### src/rtl/mna_response_flit_parser.sv
// Turns header/tail NoC response flits into AXI4-Lite R or B channel beats.
// Optional malformed-flit counter: define MNA_RSP_ERR_CNT_EN to build it.
module mna_response_flit_parser #(
    parameter logic [2:0] LOCAL_VC = 3'd0
) (
    input  logic        clk,
    input  logic        rst_n,
    input  logic [33:0] flit_in,
    input  logic        flit_valid,
    output logic        flit_ready,
    output logic [31:0] rdata,
    output logic [1:0]  rresp,
    output logic        rvalid,
    input  logic        rready,
    output logic [1:0]  bresp,
    output logic        bvalid,
    input  logic        bready,
    output logic [3:0]  src_addr,
    output logic [7:0]  err_cnt
);
    typedef enum logic [1:0] {IDLE, WAIT_TAIL, SEND_R, SEND_B} state_t;

    state_t      state_q, state_d;
    logic        rvalid_q, rvalid_d;
    logic        bvalid_q, bvalid_d;
    logic [31:0] rdata_q, rdata_d;
    logic [1:0]  bresp_q, bresp_d;
    logic [3:0]  src_addr_q, src_addr_d;
    logic        is_read_q, is_read_d;

    logic fire, is_hdr, is_tail, vc_ok;

    assign flit_ready = (state_q == IDLE) || (state_q == WAIT_TAIL);
    assign fire       = flit_valid && flit_ready;
    assign is_hdr     = (flit_in[33:32] == 2'b10);
    assign is_tail    = (flit_in[33:32] == 2'b01);
    assign vc_ok      = (flit_in[31:29] == LOCAL_VC);

    always_comb begin
        state_d    = state_q;
        rvalid_d   = rvalid_q;
        bvalid_d   = bvalid_q;
        rdata_d    = rdata_q;
        bresp_d    = bresp_q;
        src_addr_d = src_addr_q;
        is_read_d  = is_read_q;
        case (state_q)
            IDLE: begin
                if (fire && is_hdr && vc_ok) begin
                    src_addr_d = flit_in[28:25];
                    is_read_d  = flit_in[0];
                    state_d    = WAIT_TAIL;
                end
            end
            WAIT_TAIL: begin
                if (fire && is_tail) begin
                    if (is_read_q) begin
                        rdata_d  = flit_in[31:0];
                        rvalid_d = 1'b1;
                        state_d  = SEND_R;
                    end else begin
                        bresp_d  = flit_in[1:0];
                        bvalid_d = 1'b1;
                        state_d  = SEND_B;
                    end
                end else if (fire && is_hdr) begin
                    // A new header restarts the packet; a foreign VC abandons it.
                    if (vc_ok) begin
                        src_addr_d = flit_in[28:25];
                        is_read_d  = flit_in[0];
                    end else begin
                        state_d = IDLE;
                    end
                end
            end
            SEND_R: begin
                if (rready) begin
                    rvalid_d = 1'b0;
                    state_d  = IDLE;
                end
            end
            SEND_B: begin
                if (bready) begin
                    bvalid_d = 1'b0;
                    state_d  = IDLE;
                end
            end
            default: state_d = IDLE;
        endcase
    end

    always_ff @(posedge clk or negedge rst_n) begin
        if (!rst_n) begin
            state_q    <= IDLE;
            rvalid_q   <= 1'b0;
            bvalid_q   <= 1'b0;
            rdata_q    <= 32'h0;
            bresp_q    <= 2'b00;
            src_addr_q <= 4'h0;
            is_read_q  <= 1'b0;
        end else begin
            state_q    <= state_d;
            rvalid_q   <= rvalid_d;
            bvalid_q   <= bvalid_d;
            rdata_q    <= rdata_d;
            bresp_q    <= bresp_d;
            src_addr_q <= src_addr_d;
            is_read_q  <= is_read_d;
        end
    end

    assign rvalid   = rvalid_q;
    assign bvalid   = bvalid_q;
    assign rdata    = rdata_q;
    assign rresp    = 2'b00;
    assign bresp    = bresp_q;
    assign src_addr = src_addr_q;

`ifdef MNA_RSP_ERR_CNT_EN
    logic [1:0] err_inc;
    logic [8:0] err_sum;
    logic [7:0] err_cnt_q, err_cnt_d;

    // A foreign-VC header in WAIT_TAIL is two events: lost packet plus bad VC.
    always_comb begin
        err_inc = 2'd0;
        if (fire) begin
            if (state_q == IDLE) begin
                err_inc = (is_hdr && vc_ok) ? 2'd0 : 2'd1;
            end else if (is_hdr) begin
                err_inc = vc_ok ? 2'd1 : 2'd2;
            end else if (!is_tail) begin
                err_inc = 2'd1;
            end
        end
        err_sum   = {1'b0, err_cnt_q} + {7'b0, err_inc};
        err_cnt_d = err_sum[8] ? 8'hFF : err_sum[7:0];
    end

    always_ff @(posedge clk or negedge rst_n) begin
        if (!rst_n) begin
            err_cnt_q <= 8'h00;
        end else begin
            err_cnt_q <= err_cnt_d;
        end
    end

    assign err_cnt = err_cnt_q;
`else
    assign err_cnt = 8'h00;
`endif
endmodule

### config.mk
export PLATFORM = asap7
export DESIGN_NAME = mna_response_flit_parser
export DESIGN_NICKNAME = d
export VERILOG_FILES = /design/src/rtl/mna_response_flit_parser.sv
export SDC_FILE = /design/constraint.sdc
export NUM_CORES = 1
export LEC_CHECK = 0
export BUFFER_PORTS_ARGS = -buffer_cell BUFx2_ASAP7_75t_R
export CAP_MARGIN = 20
export CORE_AREA = 1 1 12.2 12.4
export CORNER = BC
export DETAILED_ROUTE_END_ITERATION = 7
export DIE_AREA = 0 0 13.2 13.4
export PLACE_DENSITY = 0.55
export SETUP_SLACK_MARGIN = 15.0
export SLEW_MARGIN = 20
export SYNTH_ARGS = -nofsm -noshare
export SYNTH_HDL_FRONTEND = slang
export SYNTH_SLANG_ARGS = --single-unit
### constraint.sdc
# times in ps, capacitances in fF
create_clock -name clk -period 180 [get_ports clk]
set_input_delay 36 -clock clk [delete_from_list [all_inputs] [get_ports clk]]
set_output_delay 36 -clock clk [all_outputs]
set_load 1 [all_outputs]
==> results.md, run 1 <==
- Via count of the first global-routing pass: 2242
- Clock H-tree levels: 2
- Port bufs: 79
- Layout Skew: 2.56 ps
- Pin count of the biggest net entering global routing: 35
- M4 WL: 71 um
- Number of warnings issued by yosys: 1
- Worst Max-Slew Pin Slew: 74.9 ps
- Standby leakage power: 20.9 nW
- Core outline area: 123 um^2
- Relative area change from synthesis to final layout: 37.0%
- Most common cell after layout, fill and taps aside: BUFx2_ASAP7_75t_R
- Standard cell with the maximum stage delay on the critical path: DFFASRHQNx1_ASAP7_75t_R
- Share of final-layout standard cells stronger than drive strength 1: 0.446
- GRT M3 Usage: 0.0943
- Total CTS buffers: 5
- Logic gate share of total power: 0.395
- Startpoint of the worst setup timing path: state_q[1]
- Count of cell types in the netlist: 23
- Routed via count: 2293
- Critical Path Start Type: register
- Proportion of synthesized chip area in sequential cells: 0.538
- CTS tree: done
- Total overflow reported by the global router: 0
- Mean area per synthesized cell: 0.144 um^2
- Switching power as a share of total power: 0.290
- Max rail drop VDD: 8570 uV
- Number of primary I/O pins: 90
- Minimum clock period: 176 ps
- Switch Pwr: 0.000406 W
- Number of standard cells after synthesis: 211
- Critical register-to-register path startpoint: state_q[1]
- Internal power summed over all cells: 0.000995 W
- GRT M2 Usage: 0.114
- Number of placement rows: 41
- Critical Path Max Stage Delay: 48 ps
- Worst hold-check slack: 7.63 ps
- Cell Chain, Critical Path: INVx2, OR5x2, BUFx6f, OR3x4, OA21x2
- Global Route Usage Sum: 0.0511
- Global routing's busiest layer: M2
- R2r worst-path depth: 5
- Final-report max-slew violation count: 0
- Clock Sinks: 43
- Longest Clk Path Bufs: 2
- Most frequent cells in the layout: 81 x BUFx2_ASAP7_75t_R, 45 x INVx1_ASAP7_75t_R, 43 x DFFASRHQNx1_ASAP7_75t_R, 43 x TIEHIx1_ASAP7_75t_R, 39 x OA21x2_ASAP7_75t_R
- Register clock-pin slew on the reported worst setup and hold paths: 19 ps
- Initial cell density of the core: 0.246
- Final ANT Viol Nets: 0
- Final period util: 0.977
- Largest fanout on the critical path: 10
- Die area: 177 um^2
- Run status: finished, final reports clean
- Global placement routability congestion: 0.521
- Flops & latches, synth: 43
- P per Cell Area: 33700 mW/mm^2
- Max_cap viols: 0
- M4 track demand over resource in global routing: 0.0240
- Total of fill cells in the finished design: 633
- Endpoint arrival time on the critical path: 215 ps
- Depth of the worst hold-timing path: 2
- Number of iterations in the first detailed-routing pass: 3
- Number of remaining DRC errors: 0
- DPL Wire Length: 547 um
- RSZ-0062 raised after global routing: true
- Setup-violating endpoint count in the final report: 0
- Sort of element at the end of the critical path: register
- Flop-to-flop setup slack: 4 ps
- Worst path required time: 219 ps
- Initial drt markers: 43
- Total Power: 0.00140 W
- Clock root cell: BUFx4_ASAP7_75t_R
- Fmax: 5680 MHz
- Hold Path Class: in -> reg
- Critical path type: reg -> reg
- M3 WL: 333 um
- Die outline width: 13.2 um
- Area of the mapped netlist: 30.3 um^2
- Global-route wire length before repair: 1.14 mm
- Share of power burned in registers: 0.432
- Mean number of vias per cell: 5.37
- Final count of hold timing violations: 0
- Die span in y: 13.4 um
- Clock group share of total power: 0.173
- Total Wirelength: 741 um
- Source-to-sink clock delay at the later pin of the worst-skew pair: 42 ps
- Final net count: 384
- Detailed-routing wirelength on M2: 294 um
- Endpoint of the worst setup timing path: rdata[19]
- Routed wirelength normalized by instance count: 1.74 um
- Relative max-transition margin: 0.766
- Worst reg2reg path endpoint: rdata[19]
- # diodes: 0
stage by stage:
step | setup TNS [ps] | std cells | util | setup slack (ps) | cell area [um^2]
2_1_floorplan | 0 | 262 | - | 6.17 | 32.6
3_3_place_gp | -4.69 | 412 | 0.323 | -4.17 | 39.8
3_5_place_dp | -7.82 | 412 | 0.323 | -5.68 | 39.8
4_1_cts | 0 | 423 | 0.334 | 4.53 | 41.1
5_1_grt | 0 | 427 | 0.337 | 2.29 | 41.6
6_report | 0 | 427 | 0.337 | 4.06 | 41.6
synthesized netlist by cell type (all sizes together):
library cell / n / area [um^2]
TIEHI: 1 / 0.0437
DFFASRHQN: 43 / 16.3
NOR2: 1 / 0.146
INV: 47 / 2.08
AND3: 1 / 0.0875
OAI21: 2 / 0.233
OR3: 34 / 3.11
OR4: 1 / 0.102
BUF: 23 / 2.36
TIELO: 1 / 0.0437
OA22: 1 / 0.146
AND4: 1 / 0.102
OR5: 3 / 0.350
AO21: 1 / 0.0875
OR2: 1 / 0.0875
AO32: 1 / 0.117
NAND2: 9 / 0.787
OA21: 39 / 3.98
NAND3: 1 / 0.160
kinds of logic after synthesis:
family                 synth area share
AO/OA/AOI/OAI                     0.150
buffers and inverters             0.147
flip-flops                        0.538
other                           0.00288
AND/OR/NAND/NOR                   0.162
timing repair:
| item | in CTS | in global routing |
|---|---|---|
| resized for setup | 1 | 5 |
| setup buffers | 3 | 1 |
| hold endpoints to repair | 0 | 2 |
| pin swaps | 2 | 8 |
| setup endpoints to repair | 10 | 38 |
| hold buffers | 0 | 1 |
| cloned | 1 | 2 |
power by group through the flow:
stage	registers (W)	clock network (W)	logic, W
finish	0.000605	0.000243	0.000553
global route	0.000611	0.000259	0.000587
CTS	0.000606	0.000249	0.000562
detailed placement	0.000616	0	0.000558
global placement	0.000616	0	0.000558
floorplan	0.000610	0	0.000343
worst max-delay path: cells and delay by family (launching register included):
kind / cells / cell delay, ps
buf+inv: 2 / 28
compound gates: 1 / 14
simple gates: 2 / 78
flops: 1 / 48
metal layers:
metal  vias up  part of all wire
M7           -                 0
M6           0                 0
M5           0             0.055
M4          48             0.096
M3         140              0.45
M2        1235              0.40
M1         870                 -
worst min-delay path by stage:
stage	startpoint	to	slack [ps]
after floorplan	rst_n	bresp[0]	19
after global placement	rst_n	rdata[3]	47
after detailed placement	rst_n	rdata[3]	48
after CTS	rst_n	rdata[3]	1
after global routing	flit_in[1]	bresp[1]	5
final	flit_in[1]	bresp[1]	8
final cells by class:
cell class	instances	area [um^2]	share of cell area
sequential	43	16.3	0.392
multi-input combinational	96	9.51	0.229
clock buffer	7	0.919	0.0221
timing repair buffer	99	8.03	0.193
tap	82	2.39	0.0575
tie	53	2.32	0.0558
inverter	47	2.08	0.0502
flip-flops by register name, indices dropped and copies added (netlist names):
| register | count |
|---|---|
| bresp | 2 |
| bvalid | 1 |
| is_read_q | 1 |
| rdata | 32 |
| rvalid | 1 |
| src_addr | 4 |
| state_q | 2 |
Note: power is estimated with default switching activity, not from simulation.
==> inputs of run 2 (changes only) <==
Settings changed: CORE_AREA 1 1 12.2 12.4 to 1 1 8.9 9.1, DIE_AREA 0 0 13.2 13.4 to 0 0 9.9 10.1, PLACE_DENSITY 0.55 to 0.88.
==> run 2 against run 1 <==
Against the previous run:
- worst setup slack better by 1.8 ps
- clock-buffer cell count stayed put
- critical path depth is 1 higher
- wire length is 14% lower
- combinational power is 0.7% lower
- first-iteration DRC count is 28% lower
- critical path type unchanged
==> results.md, run 2 (same netlist as run 1, synthesis figures left out) <==
- Flop-to-flop setup slack: 6 ps (was 4 ps)
- Largest register FFs: 32 (unchanged)
- Hold Startpoint: flit_in[1] (unchanged)
- Number of gates on the worst path with buffers counted: 6 (was 5)
- Placement-stage worst setup slack: -2.94 ps (was -5.68 ps)
- Fmax: 5740 MHz (was 5680 MHz)
- Total area of sequential cells: 16.3 um^2 (unchanged)
- Detailed-routing wirelength on M2: 217 um (was 294 um)
- R2r worst-path depth: 6 (was 5)
- Startpoint of the worst setup timing path: state_q[1] (unchanged)
- Endpoint arrival time on the critical path: 211 ps (was 215 ps)
- Endpoint of the worst setup timing path: rdata[20] (was rdata[19])
- Source-to-sink clock delay at the later pin of the worst-skew pair: 40 ps (was 42 ps)
- DPL Wire Length: 474 um (was 547 um)
- Initial cell density of the core: 0.495 (was 0.246)
- Final-report max-slew violation count: 0 (unchanged)
- Number of placement rows: 29 (was 41)
- Worst Max-Slew Pin Slew: 144 ps (was 74.9 ps)
- Sort of element at the end of the critical path: register (unchanged)
- Share of final-layout standard cells stronger than drive strength 1: 0.446 (unchanged)
- Max rail drop VDD: 6840 uV (was 8570 uV)
- # diodes: 0 (unchanged)
- Most frequent cells in the layout: 83 x BUFx2_ASAP7_75t_R, 45 x INVx1_ASAP7_75t_R, 43 x DFFASRHQNx1_ASAP7_75t_R, 43 x TIEHIx1_ASAP7_75t_R, 39 x OA21x2_ASAP7_75t_R (was 81 x BUFx2_ASAP7_75t_R, 45 x INVx1_ASAP7_75t_R, 43 x DFFASRHQNx1_ASAP7_75t_R, 43 x TIEHIx1_ASAP7_75t_R, 39 x OA21x2_ASAP7_75t_R)
- M4 WL: 64 um (was 71 um)
- Total CTS buffers: 5 (unchanged)
- Setup-violating endpoint count in the final report: 0 (unchanged)
- Number of remaining DRC errors: 0 (unchanged)
- Layout Skew: 3.62 ps (was 2.56 ps)
- Register clock-pin slew on the reported worst setup and hold paths: 29 ps (was 19 ps)
- Critical Path Max Stage Delay: 51 ps (was 48 ps)
- Initial drt markers: 31 (was 43)
- Die span in y: 10.1 um (was 13.4 um)
- Die outline width: 9.90 um (was 13.2 um)
- Global Route Usage Sum: 0.0776 (was 0.0511)
- Mean number of vias per cell: 5.72 (was 5.37)
- Clock H-tree levels: 2 (unchanged)
- M3 WL: 300 um (was 333 um)
- Hold Path Class: in -> reg (unchanged)
- RSZ-0062 raised after global routing: true (unchanged)
- Via count of the first global-routing pass: 2257 (was 2242)
- Critical path type: reg -> reg (unchanged)
- Total of fill cells in the finished design: 356 (was 633)
- Longest Clk Path Bufs: 2 (unchanged)
- Run status: finished, final reports clean (unchanged)
- Worst reg2reg path endpoint: rdata[20] (was rdata[19])
- Relative max-transition margin: 0.550 (was 0.766)
- Port bufs: 79 (unchanged)
- Clock Sinks: 43 (unchanged)
- Global-route wire length before repair: 997 um (was 1.14 mm)
- Final period util: 0.967 (was 0.977)
- Number of iterations in the first detailed-routing pass: 3 (unchanged)
- Critical Path Start Type: register (unchanged)
- Most common cell after layout, fill and taps aside: BUFx2_ASAP7_75t_R (unchanged)
- Number of primary I/O pins: 90 (unchanged)
- Minimum clock period: 174 ps (was 176 ps)
- Clock root cell: BUFx2_ASAP7_75t_R (was BUFx4_ASAP7_75t_R)
- Cell Chain, Critical Path: INVx2, OR5x1, BUFx3, BUFx6f, OR3x1, OA21x2 (was INVx2, OR5x2, BUFx6f, OR3x4, OA21x2)
- Largest fanout on the critical path: 7 (was 10)
- Standby leakage power: 20.8 nW (was 20.9 nW)
- Total Power: 0.00138 W (was 0.00140 W)
- Delay-heaviest family, CP: simple AND/OR/NAND/NOR gates (unchanged)
- Worst path required time: 217 ps (was 219 ps)
- Final ANT Viol Nets: 0 (unchanged)
- Final-layout setup total negative slack: 0 ps (unchanged)
- Routed via count: 2304 (was 2293)
- Pin count of the biggest net entering global routing: 44 (was 35)
- Final net count: 383 (was 384)
- Critical register-to-register path startpoint: state_q[1] (unchanged)
- Total overflow reported by the global router: 0 (unchanged)
- Post-cts hold buffer count: 0 (unchanged)
- Die area: 100 um^2 (was 177 um^2)
- Routed wirelength normalized by instance count: 1.58 um (was 1.74 um)
- CTS tree: done (unchanged)
- Worst path bufs/invs: 3 (was 2)
- Global placement routability congestion: 0.555 (was 0.521)
- P per Cell Area: 33900 mW/mm^2 (was 33700 mW/mm^2)
- Final count of hold timing violations: 0 (unchanged)
- Total Wirelength: 636 um (was 741 um)
- Relative area change from synthesis to final layout: 34.0% (was 37.0%)
- Core outline area: 61.3 um^2 (was 123 um^2)
- Minimum setup slack in the final design: 5.89 ps (was 4.06 ps)
- Depth of the worst hold-timing path: 2 (unchanged)
- Multi-input gate area: 9.51 um^2 (unchanged)
- Standard cell with the maximum stage delay on the critical path: DFFASRHQNx1_ASAP7_75t_R (unchanged)
- Max_cap viols: 0 (unchanged)
==> run 2: changes by cell type in the layout (fill, tap and decap cells not counted) <==
cell	previous run	this run
BUFx3_ASAP7_75t_R	8	12
BUFx2_ASAP7_75t_R	81	83
BUFx4f_ASAP7_75t_R	1	0
BUFx6f_ASAP7_75t_R	9	8
BUFx4_ASAP7_75t_R	5	0
INVx3_ASAP7_75t_R	0	1
==> run 2: how the worst min path moves through the flow <==
| stage | end |
|---|---|
| 6_report | bresp[1] |
| 5_1_grt | bresp[1] |
| 4_1_cts | bresp[1] |
| 3_5_place_dp | src_addr[1] |
| 3_3_place_gp | src_addr[3] |
| 2_1_floorplan | bresp[0] |
==> run 2: layout make-up <==
cell class,count,share of cell area
Sequential cell,43,0.401
Multi-Input combinational cell,96,0.234
Timing Repair Buffer,98,0.194
Tie cell,53,0.0570
Inverter,47,0.0513
Tap cell,58,0.0416
Clock buffer,7,0.0190
Clock inverter,1,0.00179
==> run 2: metrics by stage <==
stage / cell area, um^2 / hold WS [ps] / cells / util
after detailed placement: 39.0 / 48.3 / 388 / 0.637
after global routing: 40.6 / 6.02 / 403 / 0.663
after CTS: 40.2 / 7.77 / 400 / 0.656
final: 40.6 / 8.37 / 403 / 0.663
after floorplan: 32.6 / 19.1 / 262 / -
after global placement: 39.0 / 48.1 / 388 / 0.637
==> run 2: what timing repair did <==
action / 4_1_cts / 5_1_grt
pin swaps: 11 / 0
endpoints found under the setup margin: 14 / 41
gates cloned: 0 / 2
gates resized for setup: 0 / 8
setup buffers: 4 / 1
==> run 2: power by group <==
| part | internal (W) | switching, W | total, W |
|---|---|---|---|
| registers | 0.000556 | 0.0000483 | 0.000605 |
| logic | 0.000306 | 0.000242 | 0.000549 |
| clock network | 0.000104 | 0.000119 | 0.000223 |
| total | 0.000966 | 0.000410 | 0.00138 |
==> run 2: worst reg2reg max path: stages, from the launching register on <==
cell and delay (ps):
DFFASRHQNx1_ASAP7_75t_R 51, INVx2_ASAP7_75t_R 8, OR5x1_ASAP7_75t_R 39, BUFx3_ASAP7_75t_R 24
BUFx6f_ASAP7_75t_R 16, OR3x1_ASAP7_75t_R 21, OA21x2_ASAP7_75t_R 13
==> run 2: per-layer routing <==
metal  part of all wire  track usage
M4                 0.10       0.0316
M5                0.085       0.0397
M3                 0.47        0.156
M7                    0            0
M2                 0.34        0.155
M6                    0            0
